===== src/rtl/target_pkg.sv =====
// Shared types and default parameters for the reaction-game round controller.
package target_pkg;

  typedef enum logic [2:0] {
    ST_IDLE = 3'd0,
    ST_ARM  = 3'd1,
    ST_LOAD = 3'd2,
    ST_SHOW = 3'd3,
    ST_GAP  = 3'd4,
    ST_OVER = 3'd5
  } state_e;

  localparam int unsigned ARM_CYCLES = 2;
  localparam int unsigned IDX_W      = 3;
  localparam int unsigned LED_W      = 8;

  localparam int unsigned HOLD_CYCLES_DEF = 8;
  localparam int unsigned GAP_CYCLES_DEF  = 2;
  localparam int unsigned MAX_MISS_DEF    = 3;
  localparam int unsigned SCORE_W_DEF     = 4;

endpackage


===== src/rtl/target_ctrl_idx_decode.sv =====
// Combinational 3-to-8 one-hot decoder driving the target LEDs.
module idx_decode
  import target_pkg::*;
(
  input  logic [IDX_W-1:0] idx_i,
  output logic [LED_W-1:0] onehot_c
);

  always_comb begin
    onehot_c        = '0;
    onehot_c[idx_i] = 1'b1;
  end

endmodule


===== src/rtl/target_ctrl.sv =====
// Game-round controller: picks a target per round, judges presses, keeps score,
// and ends the game after MAX_MISS misses.
module target_ctrl
  import target_pkg::*;
#(
  parameter int unsigned HOLD_CYCLES = HOLD_CYCLES_DEF,
  parameter int unsigned GAP_CYCLES  = GAP_CYCLES_DEF,
  parameter int unsigned MAX_MISS    = MAX_MISS_DEF,
  parameter int unsigned SCORE_W     = SCORE_W_DEF
) (
  input  logic               clk,
  input  logic               reset,
  input  logic               active,
  input  logic [2:0]         rnd,
  input  logic               press,
  input  logic [2:0]         press_idx,
  output logic [7:0]         leds,
  output logic               hit,
  output logic               miss,
  output logic [SCORE_W-1:0] score,
  output logic               game_over
);

  localparam int unsigned TIMER_W = (HOLD_CYCLES > 1) ? $clog2(HOLD_CYCLES) : 1;
  localparam int unsigned GAP_W   = $clog2(GAP_CYCLES + 1);
  localparam int unsigned MISS_W  = $clog2(MAX_MISS + 1);
  localparam int unsigned ARM_W   = $clog2(ARM_CYCLES + 1);

  state_e               state_q, state_d;
  logic [ARM_W-1:0]     arm_cnt_q, arm_cnt_d;
  logic [TIMER_W-1:0]   timer_q, timer_d;
  logic [GAP_W-1:0]     gap_cnt_q, gap_cnt_d;
  logic [MISS_W-1:0]    miss_cnt_q, miss_cnt_d;
  logic [IDX_W-1:0]     tgt_q, tgt_d;
  logic [IDX_W-1:0]     round_q, round_d;
  logic [SCORE_W-1:0]   score_q, score_d;
  logic                 hit_q, hit_d;
  logic                 miss_q, miss_d;
  logic [LED_W-1:0]     leds_q, leds_d;
  logic                 game_over_q, game_over_d;
  logic [LED_W-1:0]     tgt_onehot;

  // Decode the next target so the LEDs light on the first SHOW cycle.
  idx_decode u_idx_decode (
    .idx_i    (tgt_d),
    .onehot_c (tgt_onehot)
  );

  always_comb begin
    state_d    = state_q;
    arm_cnt_d  = arm_cnt_q;
    timer_d    = timer_q;
    gap_cnt_d  = gap_cnt_q;
    miss_cnt_d = miss_cnt_q;
    tgt_d      = tgt_q;
    round_d    = round_q;
    score_d    = score_q;
    hit_d      = 1'b0;
    miss_d     = 1'b0;

    case (state_q)
      ST_IDLE: begin
        if (active) begin
          state_d   = ST_ARM;
          arm_cnt_d = '0;
        end
      end
      ST_ARM: begin
        if (arm_cnt_q == ARM_W'(ARM_CYCLES - 1)) state_d = ST_LOAD;
        else arm_cnt_d = arm_cnt_q + ARM_W'(1);
      end
      ST_LOAD: begin
        tgt_d   = rnd + round_q;
        timer_d = '0;
        state_d = ST_SHOW;
      end
      ST_SHOW: begin
        // A press in the final lit cycle wins over the timeout.
        if (press) begin
          if (press_idx == tgt_q) begin
            hit_d = 1'b1;
            if (score_q != {SCORE_W{1'b1}}) score_d = score_q + SCORE_W'(1);
          end else begin
            miss_d     = 1'b1;
            miss_cnt_d = miss_cnt_q + MISS_W'(1);
          end
        end else if (timer_q == TIMER_W'(HOLD_CYCLES - 1)) begin
          miss_d     = 1'b1;
          miss_cnt_d = miss_cnt_q + MISS_W'(1);
        end else begin
          timer_d = timer_q + TIMER_W'(1);
        end
        if (hit_d || miss_d) begin
          state_d   = ST_GAP;
          gap_cnt_d = '0;
          round_d   = round_q + IDX_W'(1);
        end
      end
      ST_GAP: begin
        if (gap_cnt_q == GAP_W'(GAP_CYCLES - 1)) begin
          state_d = (miss_cnt_q == MISS_W'(MAX_MISS)) ? ST_OVER : ST_LOAD;
        end else begin
          gap_cnt_d = gap_cnt_q + GAP_W'(1);
        end
      end
      ST_OVER: begin
        state_d = ST_OVER;
      end
      default: begin
        state_d = ST_IDLE;
      end
    endcase

    // Dropping active abandons the game from any state.
    if (!active) begin
      state_d    = ST_IDLE;
      arm_cnt_d  = '0;
      timer_d    = '0;
      gap_cnt_d  = '0;
      miss_cnt_d = '0;
      tgt_d      = '0;
      round_d    = '0;
      score_d    = '0;
      hit_d      = 1'b0;
      miss_d     = 1'b0;
    end

    leds_d      = '0;
    game_over_d = 1'b0;
    if (state_d == ST_SHOW) begin
      leds_d = tgt_onehot;
    end else if (state_d == ST_OVER) begin
      leds_d      = '1;
      game_over_d = 1'b1;
    end
  end

  always_ff @(posedge clk or posedge reset) begin
    if (reset) begin
      state_q     <= ST_IDLE;
      arm_cnt_q   <= '0;
      timer_q     <= '0;
      gap_cnt_q   <= '0;
      miss_cnt_q  <= '0;
      tgt_q       <= '0;
      round_q     <= '0;
      score_q     <= '0;
      hit_q       <= 1'b0;
      miss_q      <= 1'b0;
      leds_q      <= '0;
      game_over_q <= 1'b0;
    end else begin
      state_q     <= state_d;
      arm_cnt_q   <= arm_cnt_d;
      timer_q     <= timer_d;
      gap_cnt_q   <= gap_cnt_d;
      miss_cnt_q  <= miss_cnt_d;
      tgt_q       <= tgt_d;
      round_q     <= round_d;
      score_q     <= score_d;
      hit_q       <= hit_d;
      miss_q      <= miss_d;
      leds_q      <= leds_d;
      game_over_q <= game_over_d;
    end
  end

  assign leds      = leds_q;
  assign hit       = hit_q;
  assign miss      = miss_q;
  assign score     = score_q;
  assign game_over = game_over_q;

endmodule


===== config.mk =====
export PLATFORM = ihp-sg13g2
export DESIGN_NAME = target_ctrl
export DESIGN_NICKNAME = d
export VERILOG_FILES = /design/src/rtl/target_pkg.sv /design/src/rtl/target_ctrl_idx_decode.sv /design/src/rtl/target_ctrl.sv
export SDC_FILE = /design/constraint.sdc
export NUM_CORES = 1
export LEC_CHECK = 0
export CORE_MARGIN = 35
export CORE_UTILIZATION = 51
export CTS_BUF_LIST = sg13g2_buf_16
export DETAILED_ROUTE_END_ITERATION = 8
export DONT_BUFFER_PORTS = 1
export PLACE_DENSITY = 0.69
export SLEW_MARGIN = 20
export SYNTH_ARGS = -nofsm -noshare
export SYNTH_HDL_FRONTEND = slang
export SYNTH_SLANG_ARGS = --single-unit

===== constraint.sdc =====
create_clock -name clk -period 2.5 [get_ports clk]
set_input_delay 0.375 -clock clk [delete_from_list [all_inputs] [get_ports clk]]
set_output_delay 0.375 -clock clk [all_outputs]
set_load 0.02 [all_outputs]

## After elaboration in Yosys (flattened, before gate mapping)

Index checks and enable logic that the tools add are counted.

| word-level totals | value |
|---|---|
| register bits after elaboration | 33 |
| input port bits | 10 |
| output and inout bits | 15 |
| word-level logic and storage cells | 107 |

| cells by class | value |
|---|---|
| add/subtract/negate cells | 7 |
| $lt $le $gt $ge | 2 |
| eq/ne operators | 28 |
| multiplexer cells | 49 |
| reductions and logical operators | 9 |

Operator list:

| operator | count |
|---|---|
| 3-bit 2-to-1 mux | 13 |
| 2-bit 2-to-1 mux | 10 |
| 4-bit 2-to-1 mux | 5 |
| 3-bit inequality test, second input constant | 6 |
| 3-bit case mux with 6 select lines | 1 |
| 8-bit 2-to-1 mux | 2 |
| 1-bit 2-to-1 mux | 14 |
| 3-bit equality test, second input constant | 4 |
| 3-bit by 1-bit inequality test with 1-bit output, second input constant | 4 |
| 2-bit by 1-bit inequality test with 1-bit output, second input constant | 5 |
| 3-bit by 2-bit equality test with 1-bit output, second input constant | 3 |
| 3-bit AND reduction | 3 |
| 2-bit case mux with 2 select lines | 2 |
| 2-bit by 1-bit adder with 2-bit output, second input constant | 3 |
| 3-bit by 1-bit adder with 3-bit output, second input constant | 2 |
| 3-bit case mux with 2 select lines | 1 |
| 4-bit by 1-bit adder with 4-bit output, second input constant | 1 |
| 2-bit by 1-bit equality test with 1-bit output, second input constant | 2 |
| 3-bit by 4-bit < comparator with 1-bit output, second input constant | 1 |
| 4-bit inequality test, second input constant | 1 |
| 2-bit AND reduction | 2 |
| 4-bit AND reduction | 1 |
| 3-bit adder | 1 |
| 1-bit demux with 3-bit select | 1 |
| 7 further kinds | 7 |

## Longest topological paths before layout

Gate-level depths: netlist of run 1.

| logic depth | value |
|---|---|
| word-level depth | 11 |
| depth in mapped cells | 7 |
| gate-level depth less buffers | 5 |

## Cells and area by module

Synthesis of run 1 repeated with hierarchy kept, for this count alone.

| unflattened totals | value |
|---|---|
| cells, all modules | 180 |
| area, all modules | 3,002.7 µm² |

Modules (own cells, without submodules):

| module | times used | cells each | area each (µm²) | seq. area each (µm²) |
|---|---|---|---|---|
| target_ctrl | 1 | 168 | 2,901.1 | 1,616.6 |
| idx_decode | 1 | 12 | 101.6 | 0.0 |

## Worst setup path before layout of run 1

Ideal clock, no wire load.

| timing | value |
|---|---|
| path kind | in2reg |
| from | input port press_idx[1] |
| to | register score_q[2], in the netlist score[2] |
| library setup time | 0.124 ns |
| arrival | 1.098 ns |
| data required time | 2.376 ns |
| setup slack | 1.278 ns |
| stages | 5 |
| path buffers | 0 |
| cell sequence | xnor2_1 > nand4_1 > nor4_1 > xnor2_1 > nor2_1 |

| on the way | value |
|---|---|
| word-level cells in the longest chain between the ends | 3 |

RTL lines:

| what | line | source |
|---|---|---|
| from (decl) | target_ctrl.sv:16 | `input logic [2:0] press_idx,` |
| 3-bit equality test | target_ctrl.sv:80 | `if (press_idx == tgt_q) begin` |
| 2-bit by 1-bit inequality test with 1-bit output (no line) | - |  |
| 4-bit AND reduction (no line) | - |  |
| to (signal assigned) | target_ctrl.sv:160 | `score_q <= score_d;` |
| to (decl) | target_ctrl.sv:36 | `logic [SCORE_W-1:0] score_q, score_d;` |

Every way passes these cells.
A chain may end at the register's enable or synchronous reset.

## Worst setup path after layout of run 1

| timing | value |
|---|---|
| from | register state_q[1] |
| to | register leds_q[6], in the netlist leds[6] |

| on the way | value |
|---|---|
| word-level cells in the longest chain between the ends | 8 |
| elaborated cells between the ends (all ways) | 22 |
| those cells by class | 2 x order compare; 7 x eq/ne; 11 x mux; 2 x reduce/logical |

RTL lines:

| what | line | source |
|---|---|---|
| from (decl) | target_ctrl.sv:29 | `state_e state_q, state_d;` |
| from (signal assigned) | target_ctrl.sv:153 | `state_q <= state_d;` |
| 3-bit by 2-bit equality test with 1-bit output | target_ctrl.sv:61 | `case (state_q)` |
| 3-bit 2-to-1 mux | target_ctrl.sv:61 |  |
| 3-bit 2-to-1 mux | target_ctrl.sv:115 | `if (!active) begin` |
| 3-bit by 4-bit < comparator with 1-bit output (not written as such) / 3-bit by 1-bit >= comparator with 1-bit output (equally long branches) | target_ctrl_idx_decode.sv:11 | `onehot_c[idx_i] = 1'b1;` |
| 1-bit logical AND (not written as such) | target_ctrl_idx_decode.sv:11 |  |
| 1-bit 2-to-1 mux (not written as such) | target_ctrl_idx_decode.sv:11 |  |
| 1-bit demux with 3-bit select | target_ctrl_idx_decode.sv:11 |  |
| 8-bit 2-to-1 mux * | target_ctrl.sv:130 | `if (state_d == ST_SHOW) begin` |
| net leds_d[6] | target_ctrl.sv:39 | `logic [LED_W-1:0] leds_q, leds_d;` |
| to (signal assigned) | target_ctrl.sv:163 | `leds_q <= leds_d;` |
| to (decl) | target_ctrl.sv:39 |  |

Mark *: on every way through the listed nets, which the timed path passes. The rest lies on a longest branch.

==> impl_metrics.yaml, run 1 <==
outcome:
  outcome: "completed"
yosys:
  synth-seq-area-share_pct: 53.0
  yosys-top-cells-area: "dfrbpq_1 53%, xnor2_1 5.2%, a21o_1 4.6%"
  synth_cell_types: 30
  synth_nets: 185
  syn_inst: 175
  synth_area_um2: 3050
  synth_seq_cells: 33
  synth_top_area_cell: "dfrbpq_1"
  synth_area_per_cell_um2: 17.4
  yosysWarnings: 1
  netlist.area_leader.share_pct: 53.0
  ys.flop_type: "dfrbpq_1"
placed_design:
  portBuffers: 0
  place_inst: 180
  place_area_um2: 3060
  pre_cts_slack_ns: 1.08
  dp_hpwl_um: 4450
  routabilityCongestion: 0.495
clocking:
  cts.sink_count: 33
  clockBufferDepth: 2
  cts_tree: "built"
  post-cts-setup-buffer-count: 0
  clk_pin_slew_ns: 0.02
  htreeDepth: 3
  cts-resized-gates: 0
  numCtsBuffers: 9
  clk_latency_ns: 0.16
  hold_buffers: 0
  ctsRootBufferMaster: "buf_16"
min_path:
  whs_path_depth: 2
  hold_start: "arm_cnt_q[1]"
  hold_end: "arm_cnt_q[1]"
  min_path_type: "register to register"
routing:
  wl_metal2_um: 2990
  ant_nets: 0
  dr.pass1.iters: 4
  routed_wl_um: 5680
  routedWlPerCell_um: 29.0
  vias: 1275
  metal3_length_um: 2520
  metal4_length_um: 168
  avgViaCountPerCell: 6.51
  route.detailed.drc: 0
  dr.first_iter.drc_count: 89
timing:
  tns_ns: 0
  fin_ws_ns: 1.04
  slew_viol_final: 0
  fin_crit_sh_pct: 58.5
  hold_viol_final: 0
  setup_viol: 0
  fmax_mhz: 684
  worst_pin_slew_ns: 0.341
  slew_headroom_pct: 86.4
  min_period_ns: 1.46
  drv_fanout: 0
  rsz0062_at_grt: "no"
  fin_skew_ns: 0.00253
cells_and_area:
  area_delta_synth_final_pct: 15.0
  mostFrequentLayoutCell: "dfrbpq_1"
  final_layout_size_suffix_gt1_share_pct: 6.12
  postLayoutCellArea_um2: 3510
  postLayoutCoreUtil_pct: 63.2
  nNetsFinal: 201
  antenna_cells: 0
  finalNonFillerCells: 196
  most-common-layout-cells: "33 x dfrbpq_1, 15 x nor2_1, 14 x inv_1, 14 x a21oi_1, 13 x nand2_1"
pwr:
  switching_power_uw: 232
  swShare_pct: 15.4
  power.internal_uw: 1280
  powerDensity_nw_per_um2: 430
  clockPowerShare_pct: 47.8
  seqPwrFrac_pct: 48.9
  total_leakage_power_uw: 0.147
  combPwrFrac_pct: 3.3
  peakVddDrop_v: 0.00562
setup_path:
  cp-end-kind: "register"
  crit_arrival_ns: 1.50
  reg2reg_depth: 7
  r2r-end: "leds[6]"
  worstSetupStartpointType: "register"
  critPathKind: "register to register"
  critPathMaxFanout: 8
  cp.required_ns: 2.54
  ff2ff_setup_slack_ns: 1.04
  rr_startpoint: "state_q[1]"
die:
  io_pins: 25
  coreArea_um2: 5550
  num_rows: 19
  die_h_um: 147
  die_area_um2: 21700
  taps: 0
  fp.dieW_um: 147
  initial_core_util_pct: 55.0
flow_run:
  cap_viol_max_count: 0
global_route:
  antenna_found_initial: 0
  grt_pass1_wl_um: 8480
  grt_max_degree: 9
  grt_overflow: 0
  grt_usage_pct: 3.59
  grt_pass1_vias: 1294
## critical path, stage by stage (launching register included)
cell,delay (ns)
dfrbpq_1,0.20
buf_1,0.13
nand3b_1,0.23
a21oi_2,0.23
inv_2,0.06
a221oi_1,0.19
buf_1,0.19
a21o_1,0.11
## flip-flops by register name (all words and copies together) (netlist names)
name	cells
miss	1
arm_cnt_q	2
gap_cnt_q	2
score	4
game_over	1
timer_q	3
round_q	3
tgt_q	3
state_q	3
hit	1
leds	8
miss_cnt_q	2
## how the worst max path moves through the flow
stage	from	end	depth (start not counted)
floorplan	press_idx[1]	score[2]	5
global placement	press_idx[1]	score[2]	5
detailed placement	state_q[1]	leds[3]	7
CTS	state_q[1]	leds[6]	7
global route	state_q[1]	leds[2]	7
finish	state_q[1]	leds[6]	7
## power groups by stage
stage	clock [uW]	combinational (uW)	sequential, uW
after global placement	0	46.7	742
after CTS	732	49.4	737
after floorplan	0	39.7	739
after global routing	752	54.2	738
after detailed placement	0	48.4	742
final	721	49.5	737
## cells in the mapped netlist, types with 4 or more instances
cell      instances
nor2_1           15
nand2b_1          4
xnor2_1          11
nand2_1          13
o21ai_1          11
a21o_1           11
nand3_1           6
xor2_1            6
nor3_1            5
dfrbpq_1         33
nor2b_1           5
inv_1             7
a21oi_1          14
nand3b_1          5
## per-stage QoR
step / total power [uW] / hold WS, ns
floorplan: 779 / 0.255
global placement: 788 / 0.267
detailed placement: 790 / 0.279
CTS: 1520 / 0.290
global route: 1540 / 0.298
finish: 1510 / 0.287
## cells by family (layout without fill, tap and decap cells)
| family | count (synthesis) | count (layout) | synth area share (%) |
|---|---|---|---|
| DFF | 33 | 33 | 53.0 |
| and+or+nand+nor | 69 | 69 | 20.5 |
| xor gates and xnor gates | 17 | 17 | 8.09 |
| buffers and inverters | 14 | 35 | 3.75 |
| AOI/OAI and AO/OA | 42 | 42 | 14.6 |
## layout make-up
cell class,count,area (um^2)
multi-input cells,128,1320
clock buffers,9,408
flip-flops and latches,33,1620
clock inverters,7,38.1
inverters,8,45.4
fillers,286,2040
repair buffers,11,79.8
## layer usage
| metal | part of all wire, % | vias to the layer above | global-route usage (%) |
|---|---|---|---|
| Metal5 | 0 | - | 0 |
| Metal4 | 3.0 | 0 | 0 |
| Metal3 | 44 | 26 | 5.98 |
| Metal2 | 53 | 581 | 8.67 |
| Metal1 | - | 668 | - |
(Power assumes the default switching activity.)
==> inputs of run 2 (changes only) <==
--- a/config.mk
+++ b/config.mk
@@ -5,6 +5,7 @@
 export SDC_FILE = /design/constraint.sdc
 export NUM_CORES = 1
 export LEC_CHECK = 0
+export ABC_AREA = 1
 export CORE_MARGIN = 35
 export CORE_UTILIZATION = 51
 export CTS_BUF_LIST = sg13g2_buf_16
==> constraint.sdc (replaced) <==
create_clock -name clk -period 1.5 [get_ports clk]
set_input_delay 0.225 -clock clk [delete_from_list [all_inputs] [get_ports clk]]
set_output_delay 0.225 -clock clk [all_outputs]
set_load 0.02 [all_outputs]
==> run 2 against run 1 <==
- wire length is 1.7% lower
- total power is 70% higher
- highest routed layer unchanged
- register-to-register slack worse by 0.73 ns
==> impl_metrics.yaml, run 2 <==
clocking:
  hold_buffers: 0
  post-cts-setup-buffer-count: 0
  clockBufferDepth: 2
  htreeDepth: 3
  cts-resized-gates: 0
  cts.sink_count: 33
  numCtsBuffers: 9
  clk_pin_slew_ns: 0.02
  ctsRootBufferMaster: "buf_16"
  clk_latency_ns: 0.16
  cts_tree: "built"
yosys:
  synth.most_common_cell: "nand2_1"
  syn_inst: 207
  synth_seq_cells: 33
  netlist.area_leader.share_pct: 53.3
  synth_area_per_cell_um2: 14.7
  synth_area_um2: 3040
  synth_top_area_cell: "dfrbpq_1"
  ys.flop_type: "dfrbpq_1"
  yosysWarnings: 1
  yosys-top-cells-area: "dfrbpq_1 53%, nand2_1 11%, nand3_1 5.7%"
  synth_cell_types: 24
  synth_commonest_cells: "48 x nand2_1, 33 x dfrbpq_1, 31 x inv_1"
  synth-seq-area-share_pct: 53.3
  synth_nets: 217
placed_design:
  place_inst: 212
  portBuffers: 0
  routabilityCongestion: 0.491
  dp_hpwl_um: 4330
  place_area_um2: 3070
cells_and_area:
  most-common-layout-cells: "48 x nand2_1, 38 x inv_1, 33 x dfrbpq_1"
  postLayoutCoreUtil_pct: 63.8
  postLayoutCellArea_um2: 3520
  fillers: 269
  antenna_cells: 0
  final-seq-area_um2: 1620
  multi_input_area_um2: 1220
  mostFrequentLayoutCell: "nand2_1"
  area_delta_synth_final_pct: 15.9
  largest_reg_flops: 8
  final_layout_size_suffix_gt1_share_pct: 8.77
  nNetsFinal: 233
  finalNonFillerCells: 228
pwr:
  power.internal_uw: 2150
  total_leakage_power_uw: 0.148
  peakVddDrop_v: 0.00644
  seqPwrFrac_pct: 49.1
  switching_power_uw: 410
  combPwrFrac_pct: 3.7
  swShare_pct: 16.0
  powerDensity_nw_per_um2: 729
  clockPowerShare_pct: 47.2
setup_path:
  critical-path-top-delay-family: "simple AND/OR/NAND/NOR gates"
  critPathKind: "register to register"
  slowest_stage: "dfrbpq_1"
  crit_arrival_ns: 1.23
  worstSetupStartpointType: "register"
  cp.required_ns: 1.54
  path_buf_inv: 3
  path_common_cell: "nand2_2"
  slowest_delay_ns: 0.25
  critPathMaxFanout: 6
  crit_chain: "inv_1 > nor2_2 > nand2_2 > inv_2 > a221oi_1 > nor2_1 > nand2_2 > buf_1 > nand2_1"
  cp-end-kind: "register"
global_route:
  grt_pass1_vias: 1420
  antenna_found_initial: 0
  grt_usage_pct: 3.67
  grt_max_degree: 17
  grt_overflow: 0
  grt_pass1_wl_um: 8840
routing:
  ant_nets: 0
  routed_wl_um: 5580
  dr.pass1.iters: 4
  route.detailed.drc: 0
  avgViaCountPerCell: 6.11
  dr.first_iter.drc_count: 68
  vias: 1393
  routedWlPerCell_um: 24.5
die:
  fp.dieW_um: 147
  io_pins: 25
  initial_core_util_pct: 55.0
  num_rows: 19
  taps: 0
  die_h_um: 147
  coreArea_um2: 5520
  die_area_um2: 21700
timing:
  fin_crit_sh_pct: 79.5
  tns_ns: 0
  drv_fanout: 0
  fmax_mhz: 838
  hold_viol_final: 0
  setup_viol: 0
  slew_viol_final: 0
  worst_pin_slew_ns: 0.247
  slew_headroom_pct: 90.1
  fin_skew_ns: 0.00134
  min_period_ns: 1.19
  rsz0062_at_grt: "no"
min_path:
  min_path_type: "input pin to register"
flow_run:
  cap_viol_max_count: 0
outcome:
  outcome: "completed"
[run 2: cell types whose count changed in the layout (fill, tap and decap cells not counted), sizes merged, moves of 3 or more]
| cell | change |
|---|---|
| nand2 | +38 |
| inv | +25 |
| nand3 | +13 |
| a21o | -11 |
| xnor2 | -9 |
| xor2 | -5 |
| buf | -4 |
| and3 | -3 |
[run 2: area by class of cell]
cell class                 instances  share of cell area [%]
sequential                        33                    46.0
multi-input combinational        139                    34.6
clock buffer                       9                    11.6
inverter                          33                    5.31
timing repair buffer               7                    1.50
clock inverter                     7                    1.08
[run 2: logic make-up (layout without fill, tap and decap cells)]
group | count (synthesis) | in the layout | share of synthesized area (%)
compound gates | 30 | 30 | 9.50
xor+xnor | 3 | 3 | 1.43
buf+inv | 35 | 56 | 6.69
flops | 33 | 33 | 53.3
simple gates | 106 | 106 | 29.1
[run 2: worst paths after layout]
| kind | from | endpoint | slack [ns] | cells after the start |
|---|---|---|---|---|
| worst max-delay path | state_q[0] | leds[5] | 0.31 | 9 |
| worst min-delay path | active | score[0] | 0.16 | 2 |
| worst max register to register | state_q[0] | leds[5] | 0.31 | 9 |
| worst min register to register | arm_cnt_q[1] | arm_cnt_q[1] | 0.28 | 2 |
| max in group asynchronous | reset | miss | 0.75 | 3 |
| min in group asynchronous | reset | state_q[2] | 0.38 | 1 |
[run 2: worst register-to-register path, stage by stage (launching register included)]
cell and delay [ns]:
dfrbpq_1 0.25, inv_1 0.13, nor2_2 0.10, nand2_2 0.11, inv_2 0.06, a221oi_1 0.04, nor2_1 0.11, nand2_2 0.11
buf_1 0.12, nand2_1 0.05
[run 2: layer usage]
metal / GRT usage, % / wire length, um / vias to the layer above
Metal5: 0 / 0 / -
Metal2: 9.07 / 3150 / 641
Metal3: 5.91 / 2310 / 27
Metal4: 0 / 122 / 0
Metal1: - / - / 725
[run 2: per-stage QoR]
step           worst slack [ns]  hold WS (ns)  total power (uW)
4_1_cts                   0.329         0.163              2580
2_1_floorplan             0.495         0.248              1340
3_5_place_dp              0.331         0.272              1360
5_1_grt                   0.202         0.171              2630
3_3_place_gp              0.381         0.275              1360
6_report                  0.307         0.163              2560
[run 2: power groups by stage]
stage                     sequential [uW]  combinational (uW)  clock (uW)
after floorplan                      1260                76.4           0
after global placement               1270                90.3           0
after detailed placement             1270                93.8           0
after CTS                            1260                95.6        1220
after global routing                 1260                 108        1260
final                                1260                95.9        1210
==> inputs of run 3 (changes only) <==
==> constraint.sdc (replaced) <==
create_clock -name clk -period 1.1 [get_ports clk]
set_input_delay 0.165 -clock clk [delete_from_list [all_inputs] [get_ports clk]]
set_output_delay 0.165 -clock clk [all_outputs]
set_load 0.02 [all_outputs]
==> run 3 against run 2 <==
- the flow now finishes with violations (setup timing)
- die area stayed put
- maximum frequency is 6.9% higher
- via count is 4.7% higher
- cell count is 9.2% higher
- final area is 7.8% higher
- clock power is 36% higher
- utilization is 5.0 points higher
- wire length is 9.8% higher
- setup slack worse by 0.32 ns
- sequential cell count stayed put
- critical path type unchanged
- largest power group unchanged
- highest routed layer unchanged
==> impl_metrics.yaml, run 3 (synthesized netlist as in run 2, its figures left out) <==
global_route:
  grt_busiest_layer: "Metal2"
  globalRoutemetal3Util_pct: 5.18
  grt_pass1_wl_um: 8700
  grt_max_degree: 17
  grt_pass1_vias: 1380
  grt_usage_pct: 3.57
  grt_overflow: 0
  antenna_found_initial: 0
  grt_use_metal4_pct: 0
  grtUsagemetal2_pct: 9.54
timing:
  fin_ws_ns: -0.0156
  rsz0062_at_grt: "yes"
  worst_pin_slew_ns: 0.228
  tns_ns: -0.0473
  whs_ns: 0.101
  fmax_mhz: 896
  fin_crit_sh_pct: 101
  hold_viol_final: 0
  setup_viol: 4
  slew_headroom_pct: 90.9
  drv_fanout: 0
  slew_viol_final: 0
  min_period_ns: 1.12
  fin_skew_ns: 0.00428
flow_run:
  cap_viol_max_count: 0
die:
  num_rows: 19
  initial_core_util_pct: 55.0
  taps: 0
  die_area_um2: 21700
  fp.dieW_um: 147
  coreArea_um2: 5520
  io_pins: 25
  die_h_um: 147
cells_and_area:
  multi_input_area_um2: 1280
  mostFrequentLayoutCell: "nand2_1"
  antenna_cells: 0
  area_delta_synth_final_pct: 25.0
  largest_reg_flops: 8
  most-common-layout-cells: "39 x nand2_1, 35 x inv_1, 28 x dfrbpq_1"
  fillers: 257
  final_layout_size_suffix_gt1_share_pct: 20.5
  final-seq-area_um2: 1630
  nNetsFinal: 254
pwr:
  peakVddDrop_v: 0.00554
  powerDensity_nw_per_um2: 929
  total_leakage_power_uw: 0.133
min_path:
  hold_start: "active"
  min_path_type: "input pin to register"
routing:
  dr.first_iter.drc_count: 61
  routedWlPerCell_um: 24.6
  dr.pass1.iters: 4
  routed_wl_um: 6130
  route.detailed.drc: 0
  vias: 1459
  ant_nets: 0
  avgViaCountPerCell: 5.86
setup_path:
  worstSetupStartpointType: "register"
  cp.required_ns: 1.14
  cp-end-kind: "register"
  crit_arrival_ns: 1.16
  critPathKind: "register to register"
  critPathMaxFanout: 5
  rr_startpoint: "state_q[2]"
  cp-startpoint: "state_q[2]"
clocking:
  cts_tree: "built"
  cts.sink_count: 33
  numCtsBuffers: 9
  clockBufferDepth: 2
  clk_latency_ns: 0.16
  ctsRootBufferMaster: "buf_16"
  clk_pin_slew_ns: 0.02
  htreeDepth: 3
placed_design:
  dp_hpwl_um: 4450
  routabilityCongestion: 0.496
  portBuffers: 0
outcome:
  violations: "setup timing"
  outcome: "complete, but fails checks"
-- run 3: layout make-up --
cell class / count / area share, %
flip-flops and latches: 33 / 42.9
multi-input cells: 139 / 33.8
clock buffers: 9 / 10.8
repair buffers: 28 / 6.50
inverters: 33 / 5.07
clock inverters: 7 / 1.00
-- run 3: final timing paths --
| path | endpoint | slack [ns] | cells after the start |
|---|---|---|---|
| min reg2reg | arm_cnt_q[1] | 0.28 | 2 |
| min in group asynchronous | round_q[1] | 0.29 | 1 |
| max | leds[1] | -0.02 | 10 |
| max in group asynchronous | leds[4] | 0.52 | 2 |
| min | state_q[1] | 0.10 | 2 |
| max reg2reg | leds[1] | -0.02 | 10 |
-- run 3: worst max-delay path: stages (launching register included) --
cell	delay, ns
dfrbpq_1	0.20
inv_4	0.04
nand2_2	0.10
buf_1	0.09
nand2b_1	0.11
nand2_1	0.07
nand2_2	0.06
a21oi_2	0.09
buf_2	0.11
nand3_1	0.09
nand2_1	0.05
-- run 3: repair_timing --
| item | 4_1_cts | 5_1_grt |
|---|---|---|
| gates resized for setup | 1 | 24 |
| setup endpoints to repair | 6 | 16 |
| pin swaps | 4 | 15 |
| hold buffers | 0 | 0 |
| setup buffers | 6 | 7 |
-- run 3: through the flow --
stage | power (uW) | setup slack [ns] | std cells | util, % | area [um^2]
6_report | 3520 | -0.0156 | 249 | 68.8 | 3790
5_1_grt | 3600 | -0.104 | 249 | 68.8 | 3790
4_1_cts | 3520 | 0.000638 | 242 | 66.3 | 3660
3_5_place_dp | 1870 | -0.0403 | 220 | 57.3 | 3160
3_3_place_gp | 1860 | -0.00222 | 220 | 57.3 | 3160
2_1_floorplan | 1820 | 0.124 | 207 | - | 3040
-- run 3: metal layers --
| metal | part of all wire [%] | wire, um |
|---|---|---|
| Metal2 | 58 | 3560 |
| Metal3 | 38 | 2350 |
| Metal4 | 3.6 | 219 |
| Metal5 | 0 | 0 |
-- run 3: power breakdown --
part	total, uW	internal [uW]	switching, uW
Sequential	1720	1690	27.2
Combinational	161	59.4	101
Clock	1640	1200	440
Total	3520	2960	568
